$ cat config.mk
export PLATFORM = asap7
export DESIGN_NAME = mult_arbiter
export DESIGN_NICKNAME = d
export VERILOG_FILES = /design/src/rtl/mult_pkg.sv /design/src/rtl/multiplier.sv /design/src/rtl/rr_arbiter.sv /design/src/rtl/mult_arbiter.sv
export SDC_FILE = /design/constraint.sdc
export NUM_CORES = 1
export LEC_CHECK = 0
export BUFFER_PORTS_ARGS = -buffer_cell BUFx3_ASAP7_75t_R
export CELL_PAD_IN_SITES_DETAIL_PLACEMENT = 0
export CELL_PAD_IN_SITES_GLOBAL_PLACEMENT = 1
export CORE_ASPECT_RATIO = 0.7
export CORE_MARGIN = 0.75
export CORE_UTILIZATION = 40
export CORNER = WC
export CTS_CLUSTER_DIAMETER = 10
export CTS_CLUSTER_SIZE = 30
export DETAILED_ROUTE_END_ITERATION = 8
export GPL_TIMING_DRIVEN = 0
export PLACE_DENSITY = 0.8
export SLEW_MARGIN = 5
export SYNTH_ARGS = -nofsm -noshare
export SYNTH_HDL_FRONTEND = slang
export SYNTH_SLANG_ARGS = --single-unit
export TNS_END_PERCENT = 20
$ cat constraint.sdc
# times in ps, capacitances in fF
create_clock -name clk -period 950 [get_ports clk]
set_input_delay 47.5 -clock clk [delete_from_list [all_inputs] [get_ports clk]]
set_output_delay 47.5 -clock clk [all_outputs]
set_load 2 [all_outputs]
$ cat src/rtl/mult_pkg.sv
// Shared widths and pipeline stage records for the shared-multiplier arbiter.
package mult_pkg;
    localparam int OPERAND_BITS = 8;
    localparam int PRODUCT_BITS = 16;
    localparam int MAX_ID_BITS  = 3;

    typedef struct packed {
        logic [OPERAND_BITS-1:0] a;
        logic [OPERAND_BITS-1:0] b;
        logic                    sgnd;
        logic [MAX_ID_BITS-1:0]  id;
    } s1_t;

    typedef struct packed {
        logic [PRODUCT_BITS-1:0] p;
        logic [MAX_ID_BITS-1:0]  id;
    } s2_t;
endpackage

$ cat src/rtl/multiplier.sv
// Combinational 8x8 multiplier, signed or unsigned per operation, 16-bit truncated result.
module multiplier
    import mult_pkg::*;
(
    input  logic [OPERAND_BITS-1:0] a_i,
    input  logic [OPERAND_BITS-1:0] b_i,
    input  logic                    sgnd_i,
    output logic [PRODUCT_BITS-1:0] p_o
);
    logic signed [PRODUCT_BITS-1:0] a_ext;
    logic signed [PRODUCT_BITS-1:0] b_ext;

    // Low 16 bits of a 16x16 product are sign-agnostic once operands are extended.
    assign a_ext = {{(PRODUCT_BITS-OPERAND_BITS){sgnd_i & a_i[OPERAND_BITS-1]}}, a_i};
    assign b_ext = {{(PRODUCT_BITS-OPERAND_BITS){sgnd_i & b_i[OPERAND_BITS-1]}}, b_i};
    assign p_o   = a_ext * b_ext;
endmodule

$ cat src/rtl/rr_arbiter.sv
// Request arbiter: round-robin when MULT_ARB_ROUND_ROBIN_EN is defined, else fixed lowest-index priority.
module rr_arbiter #(
    parameter int NUM_REQ = 4,
    parameter int ID_BITS = 2
) (
    input  logic               clk,
    input  logic               rst,
    input  logic [NUM_REQ-1:0] req_i,
    input  logic               advance_i,
    output logic [NUM_REQ-1:0] gnt_o,
    output logic [ID_BITS-1:0] gnt_id_o
);
    logic found;
    int   win;

`ifdef MULT_ARB_ROUND_ROBIN_EN
    logic [ID_BITS-1:0] ptr_q, ptr_d;
    int                 best_d;
    int                 dist;

    // Winner is the requester with the smallest rotational distance from the pointer.
    always_comb begin
        found  = 1'b0;
        win    = 0;
        best_d = NUM_REQ;
        dist   = 0;
        for (int i = 0; i < NUM_REQ; i++) begin
            dist = (i + NUM_REQ - int'(ptr_q)) % NUM_REQ;
            if (req_i[i] && dist < best_d) begin
                best_d = dist;
                win    = i;
                found  = 1'b1;
            end
        end
        ptr_d = ptr_q;
        if (advance_i && found) begin
            ptr_d = ID_BITS'((win + 1) % NUM_REQ);
        end
    end

    always_ff @(posedge clk) begin
        if (rst) begin
            ptr_q <= '0;
        end else begin
            ptr_q <= ptr_d;
        end
    end
`else
    logic unused_ctl;
    assign unused_ctl = ^{clk, rst, advance_i};

    always_comb begin
        found = 1'b0;
        win   = 0;
        for (int i = NUM_REQ - 1; i >= 0; i--) begin
            if (req_i[i]) begin
                win   = i;
                found = 1'b1;
            end
        end
    end
`endif

    always_comb begin
        gnt_o = '0;
        for (int i = 0; i < NUM_REQ; i++) begin
            gnt_o[i] = found && (win == i);
        end
        gnt_id_o = ID_BITS'(win);
    end
endmodule

$ cat src/rtl/mult_arbiter.sv
// Several requesters share one multiplier through a two-stage pipeline (operands, then product).
// Arbitration mode selected by MULT_ARB_ROUND_ROBIN_EN (defined: round-robin, else fixed priority).
module mult_arbiter
    import mult_pkg::*;
#(
    parameter int NUM_REQ = 4,
    parameter int ID_BITS = 2
) (
    input  logic                            clk,
    input  logic                            rst,
    input  logic [NUM_REQ-1:0]              req_valid,
    output logic [NUM_REQ-1:0]              req_ready,
    input  logic [OPERAND_BITS*NUM_REQ-1:0] req_a,
    input  logic [OPERAND_BITS*NUM_REQ-1:0] req_b,
    input  logic [NUM_REQ-1:0]              req_sgnd,
    output logic                            rsp_valid,
    input  logic                            rsp_ready,
    output logic [ID_BITS-1:0]              rsp_id,
    output logic [PRODUCT_BITS-1:0]         rsp_p,
    output logic                            busy
);
    s1_t                     s1_q, s1_d;
    logic                    s1_vld_q;
    s2_t                     s2_q;
    logic                    s2_vld_q;
    logic [NUM_REQ-1:0]      gnt;
    logic [ID_BITS-1:0]      gnt_id;
    logic [PRODUCT_BITS-1:0] prod;
    logic                    s1_adv, s2_adv, permit, transfer;

    assign s2_adv    = s2_vld_q && rsp_ready;
    assign s1_adv    = s1_vld_q && (!s2_vld_q || s2_adv);
    assign permit    = (!s1_vld_q || s1_adv) && !rst;
    assign req_ready = permit ? gnt : '0;
    assign transfer  = |req_ready;

    rr_arbiter #(
        .NUM_REQ (NUM_REQ),
        .ID_BITS (ID_BITS)
    ) u_arb (
        .clk       (clk),
        .rst       (rst),
        .req_i     (req_valid),
        .advance_i (transfer),
        .gnt_o     (gnt),
        .gnt_id_o  (gnt_id)
    );

    always_comb begin
        s1_d    = '0;
        s1_d.id = MAX_ID_BITS'(gnt_id);
        for (int i = 0; i < NUM_REQ; i++) begin
            if (gnt[i]) begin
                s1_d.a    = req_a[OPERAND_BITS*i +: OPERAND_BITS];
                s1_d.b    = req_b[OPERAND_BITS*i +: OPERAND_BITS];
                s1_d.sgnd = req_sgnd[i];
            end
        end
    end

    // ---- stage 1: granted operands ----
    always_ff @(posedge clk) begin
        if (transfer) begin
            s1_q <= s1_d;
        end
    end

    multiplier u_mul (
        .a_i    (s1_q.a),
        .b_i    (s1_q.b),
        .sgnd_i (s1_q.sgnd),
        .p_o    (prod)
    );

    // ---- stage 2: product awaiting the consumer ----
    always_ff @(posedge clk) begin
        if (rst) begin
            s1_vld_q <= 1'b0;
            s2_vld_q <= 1'b0;
            s2_q     <= '0;
        end else begin
            if (transfer) begin
                s1_vld_q <= 1'b1;
            end else if (s1_adv) begin
                s1_vld_q <= 1'b0;
            end
            if (s1_adv) begin
                s2_vld_q <= 1'b1;
                s2_q.p   <= prod;
                s2_q.id  <= s1_q.id;
            end else if (s2_adv) begin
                s2_vld_q <= 1'b0;
            end
        end
    end

    assign rsp_valid = s2_vld_q;
    assign rsp_p     = s2_q.p;
    assign rsp_id    = ID_BITS'(s2_q.id);
    assign busy      = s1_vld_q || s2_vld_q;
endmodule

==> summary.md <==
| Metric | Value |
|---|---|
| Status | finished with violations |
| Failing checks | setup timing |
| Synth-to-Final Area Change | 21.07% |
| Fmax achieved | 966.5 MHz |
| Die W | 17.32 um |
| Bufs and invs on worst path | 6 |
| I/O pin count | 99 |
| Worst-path maximum fanout | 10 |
| Startpoint types | flip-flop |
| Final Instance Area | 84.86 sq um |
| Relative slew margins | 46.14% |
| Unrepaired setup endpoints after global routing | yes |
| Final WL | 1450 um |
| DR vias | 5170 |
| CTS max path bufs | 2 |
| # diodes | 0 |
| Flop2flop setup slack | -85 ps |
| Via/cell ratio | 6.359 |
| Final WS setup | -84.68 ps |
| Final-report hold violation count | 0 |
| M3 Use GR | 15.29% |
| Post-layout nets | 857 |
| Setup Crit Path Kind | reg -> reg |
| Sequence of cells on the critical path | BUFx4f > NOR2x1 > FAx1 > INVx1 > FAx1 > INVx1 > FAx1 > INVx1 > FAx1 > INVx1 > FAx1 > BUFx2 > AO21x1 > AO22x2 > AOI21x1 > AO21x1 > AND3x1 > OA31x2 |
| Num CTS Buffers | 5 |
| FF-to-FF End | rsp_p[13]$_SDFFE_PP0P_ |
| Post-Route Skew | 4.666 ps |
| Final period util | 108.9% |
| Number of cells on the worst hold path | 3 |
| Worst slack at placement | -223.2 ps |
| Cell Rows | 40 |
| CP Capture Type | flip-flop |
| CP delay by family, top | adder cells |
| Core area | 170.3 sq um |
| Worst R2R Path Depth | 18 |
| M2 global-route usage | 21.36% |
| Adder-cell share of the synthesized area | 16.81% |
| Worst Max-Slew Pin Slew | 172.3 ps |
| Clock slew at the register clock pins of the worst setup and hold paths | 36 ps |
| ANT nets after route | 0 |
| Post-Syn Area | 70.09 sq um |
| Compound-Gate Fraction of Synth Area | 19.33% |
| Crit path time final | 1035 ps |
| Netlist cell types | 35 |
| Gr ovfl total | 0 |
| Yosys reg bits | 39 |
| First-pass GRT wire length | 2421 um |
| Worst R2R Start | s1_q[8]$_DFFE_PP_ |
| Slowest CP cell | FAx1 |
| Average instance area after synthesis | 0.1164 sq um |
| Sequential-to-total area share from yosys stat | 16.23% |
| Share of cells above drive strength 1 | 47.20% |
| WL M3 | 653 um |
| Simple-Gate Fraction of Synth Area | 21.84% |
| H-tree depth | 2 |
| WL/cell | 1.784 um |
| GR Util M4 | 2.938% |
| Crit path required time | 1015 ps |
| Min-delay src | rst |
| Port Buffers | 98 |
| CTS tree | done |
| Fin. max-slew vios | 0 |
| Initial DRC count | 132 |
| Initial Util | 41.16% |
| Most frequent CP cell | FAx1 |
| Root Driver | BUFx4 |
| Worst EP arrival | 1100 ps |
| Cells after synthesis | 602 |
| GRT Max-Usage Layer | M2 |
| M4 WL post-DR | 141 um |
| Clock sinks | 39 |
| Placer congestion estimate | 0.5530 |
| Hold Path End | rsp_p[3]$_SDFFE_PP0P_ |
| Endpoints failing setup | 8 |
| DP Wirelength | 1224 um |
| Share of flip-flops with an asynchronous set or reset | 0% |
| Top FF cell, synth | DFFHQNx1 |
| Tot GR Track Use | 8.287% |
| Drt pass-1 iters | 4 |
| Hold Path Class | in -> reg |
| Skew-Pair Late Insertion Delay | 82 ps |
| Chip height | 12.58 um |
| Wire length on M2 | 637 um |
| Pin count of the biggest net entering global routing | 13 |
| Vias in the first global route | 5159 |
| CP max stage delay | 127 ps |
| Drt drc | 0 |
| Syn nets | 727 |
| XOR/XNOR Fraction of Synth Area | 14.44% |
| Hold Slack | 6.164 ps |
| Max-Cap Viols | 0 |
| Largest family of logic cells by synthesized area | simple AND/OR/NAND/NOR gates |
| Total die area | 217.8 sq um |
| YS warnings | 1 |
| Placed inst area | 81.06 sq um |
[cells in the mapped netlist, types with 12 or more instances]
library cell / number / area share [%]
OR2x2: 19 / 2.4
NOR2x1: 77 / 9.6
AND2x2: 22 / 2.7
FAx1: 50 / 15
INVx1: 105 / 6.6
OA21x2: 30 / 4.4
DFFHQNx1: 39 / 16
AO21x1: 38 / 4.7
MAJx2: 12 / 2.2
AO222x2: 16 / 4.0
BUFx2: 39 / 4.1
XNOR2x2: 38 / 8.7
XOR2x2: 12 / 2.7
OA211x2: 12 / 2.0
NAND2x1: 35 / 4.4
[routing by layer]
| metal | vias up | part of all wire (%) |
|---|---|---|
| M1 | 2026 | - |
| M3 | 262 | 45 |
| M5 | 0 | 1.3 |
| M6 | 0 | 0 |
| M7 | - | 0 |
| M2 | 2854 | 44 |
| M4 | 28 | 9.7 |
[worst max path at each step]
stage / startpoint / end / slack, ps / cells past startpoint
after detailed placement: s1_q[19]$_DFFE_PP_ / rsp_p[15]$_SDFFE_PP0P_ / -223 / 17
after CTS: s1_q[19]$_DFFE_PP_ / rsp_p[14]$_SDFFE_PP0P_ / -86 / 19
final: s1_q[8]$_DFFE_PP_ / rsp_p[13]$_SDFFE_PP0P_ / -85 / 18
after floorplan: s1_q[19]$_DFFE_PP_ / rsp_p[15]$_SDFFE_PP0P_ / -126 / 17
after global placement: s1_q[19]$_DFFE_PP_ / rsp_p[15]$_SDFFE_PP0P_ / -201 / 17
after global routing: s1_q[19]$_DFFE_PP_ / rsp_p[13]$_SDFFE_PP0P_ / -144 / 19
[placed cells by master, fill, tap and decap left out, drive strengths merged]
cell type,instances
XNOR2,48
NAND2,35
DFFHQN,39
AND2,22
AND3,6
AOI22,1
FA,50
AO21,38
OR2,20
AO22,2
OAI21,4
AO222,16
BUF,174
OA33,1
OA21,30
AOI21,4
OA31,1
AO221,2
OR3,10
XOR2,14
INV,106
NOR2,78
MAJ,12
OA211,12
OR4,2
AO32,1
AOI211,4
OA22,1
[worst reg2reg max path: cells and delay by family (launching register included)]
kind	cells	stage delay, ps
adder cells (fa/ha/maj)	5	417
flip-flops	1	106
buffers and inverters	6	232
AND/OR/NAND/NOR	2	77
AO/OA/AOI/OAI	5	186
[final cells by class]
class	count	area, sq um
well taps	80	2.333
multi-input cells	414	50.94
clock buffers	8	1.123
repair buffers	123	10.61
inverters	106	4.709
flip-flops and latches	39	11.37
plain buffers	43	3.762
fillers	887	85.44
[stage by stage]
stage	setup TNS [ps]	utilization, %	instances
after floorplan	-594.2	-	602
after global placement	-1236	47.60	780
after detailed placement	-1357	47.60	780
after CTS	-583.6	49.73	811
after global routing	-1069	49.83	813
final	-592.9	49.83	813
[sequential cells by signal, summed over array words and instances, names as in the netlist]
name       count
rsp_p         16
s1_vld_q       1
rsp_id         2
s1_q          19
rsp_valid      1
[cell families (layout without fill, tap and decap cells)]
group | count (synthesis) | count (layout)
simple gates | 173 | 173
xor+xnor | 62 | 62
fa+ha+maj | 62 | 62
compound gates | 117 | 117
flops | 39 | 39
buf+inv | 149 | 280
[timing repair]
action | in CTS | in global routing
hold buffers | 2 | 1
gates resized for setup | 29 | 1
setup buffers | 21 | 1
endpoints found under the setup margin | 9 | 9
pin swaps | 24 | 3
endpoints found under the hold margin | 2 | 1
Power is left out: the tool's default activity adds up to more than one toggle a clock period on the data nets, which glitch-free logic cannot reach.
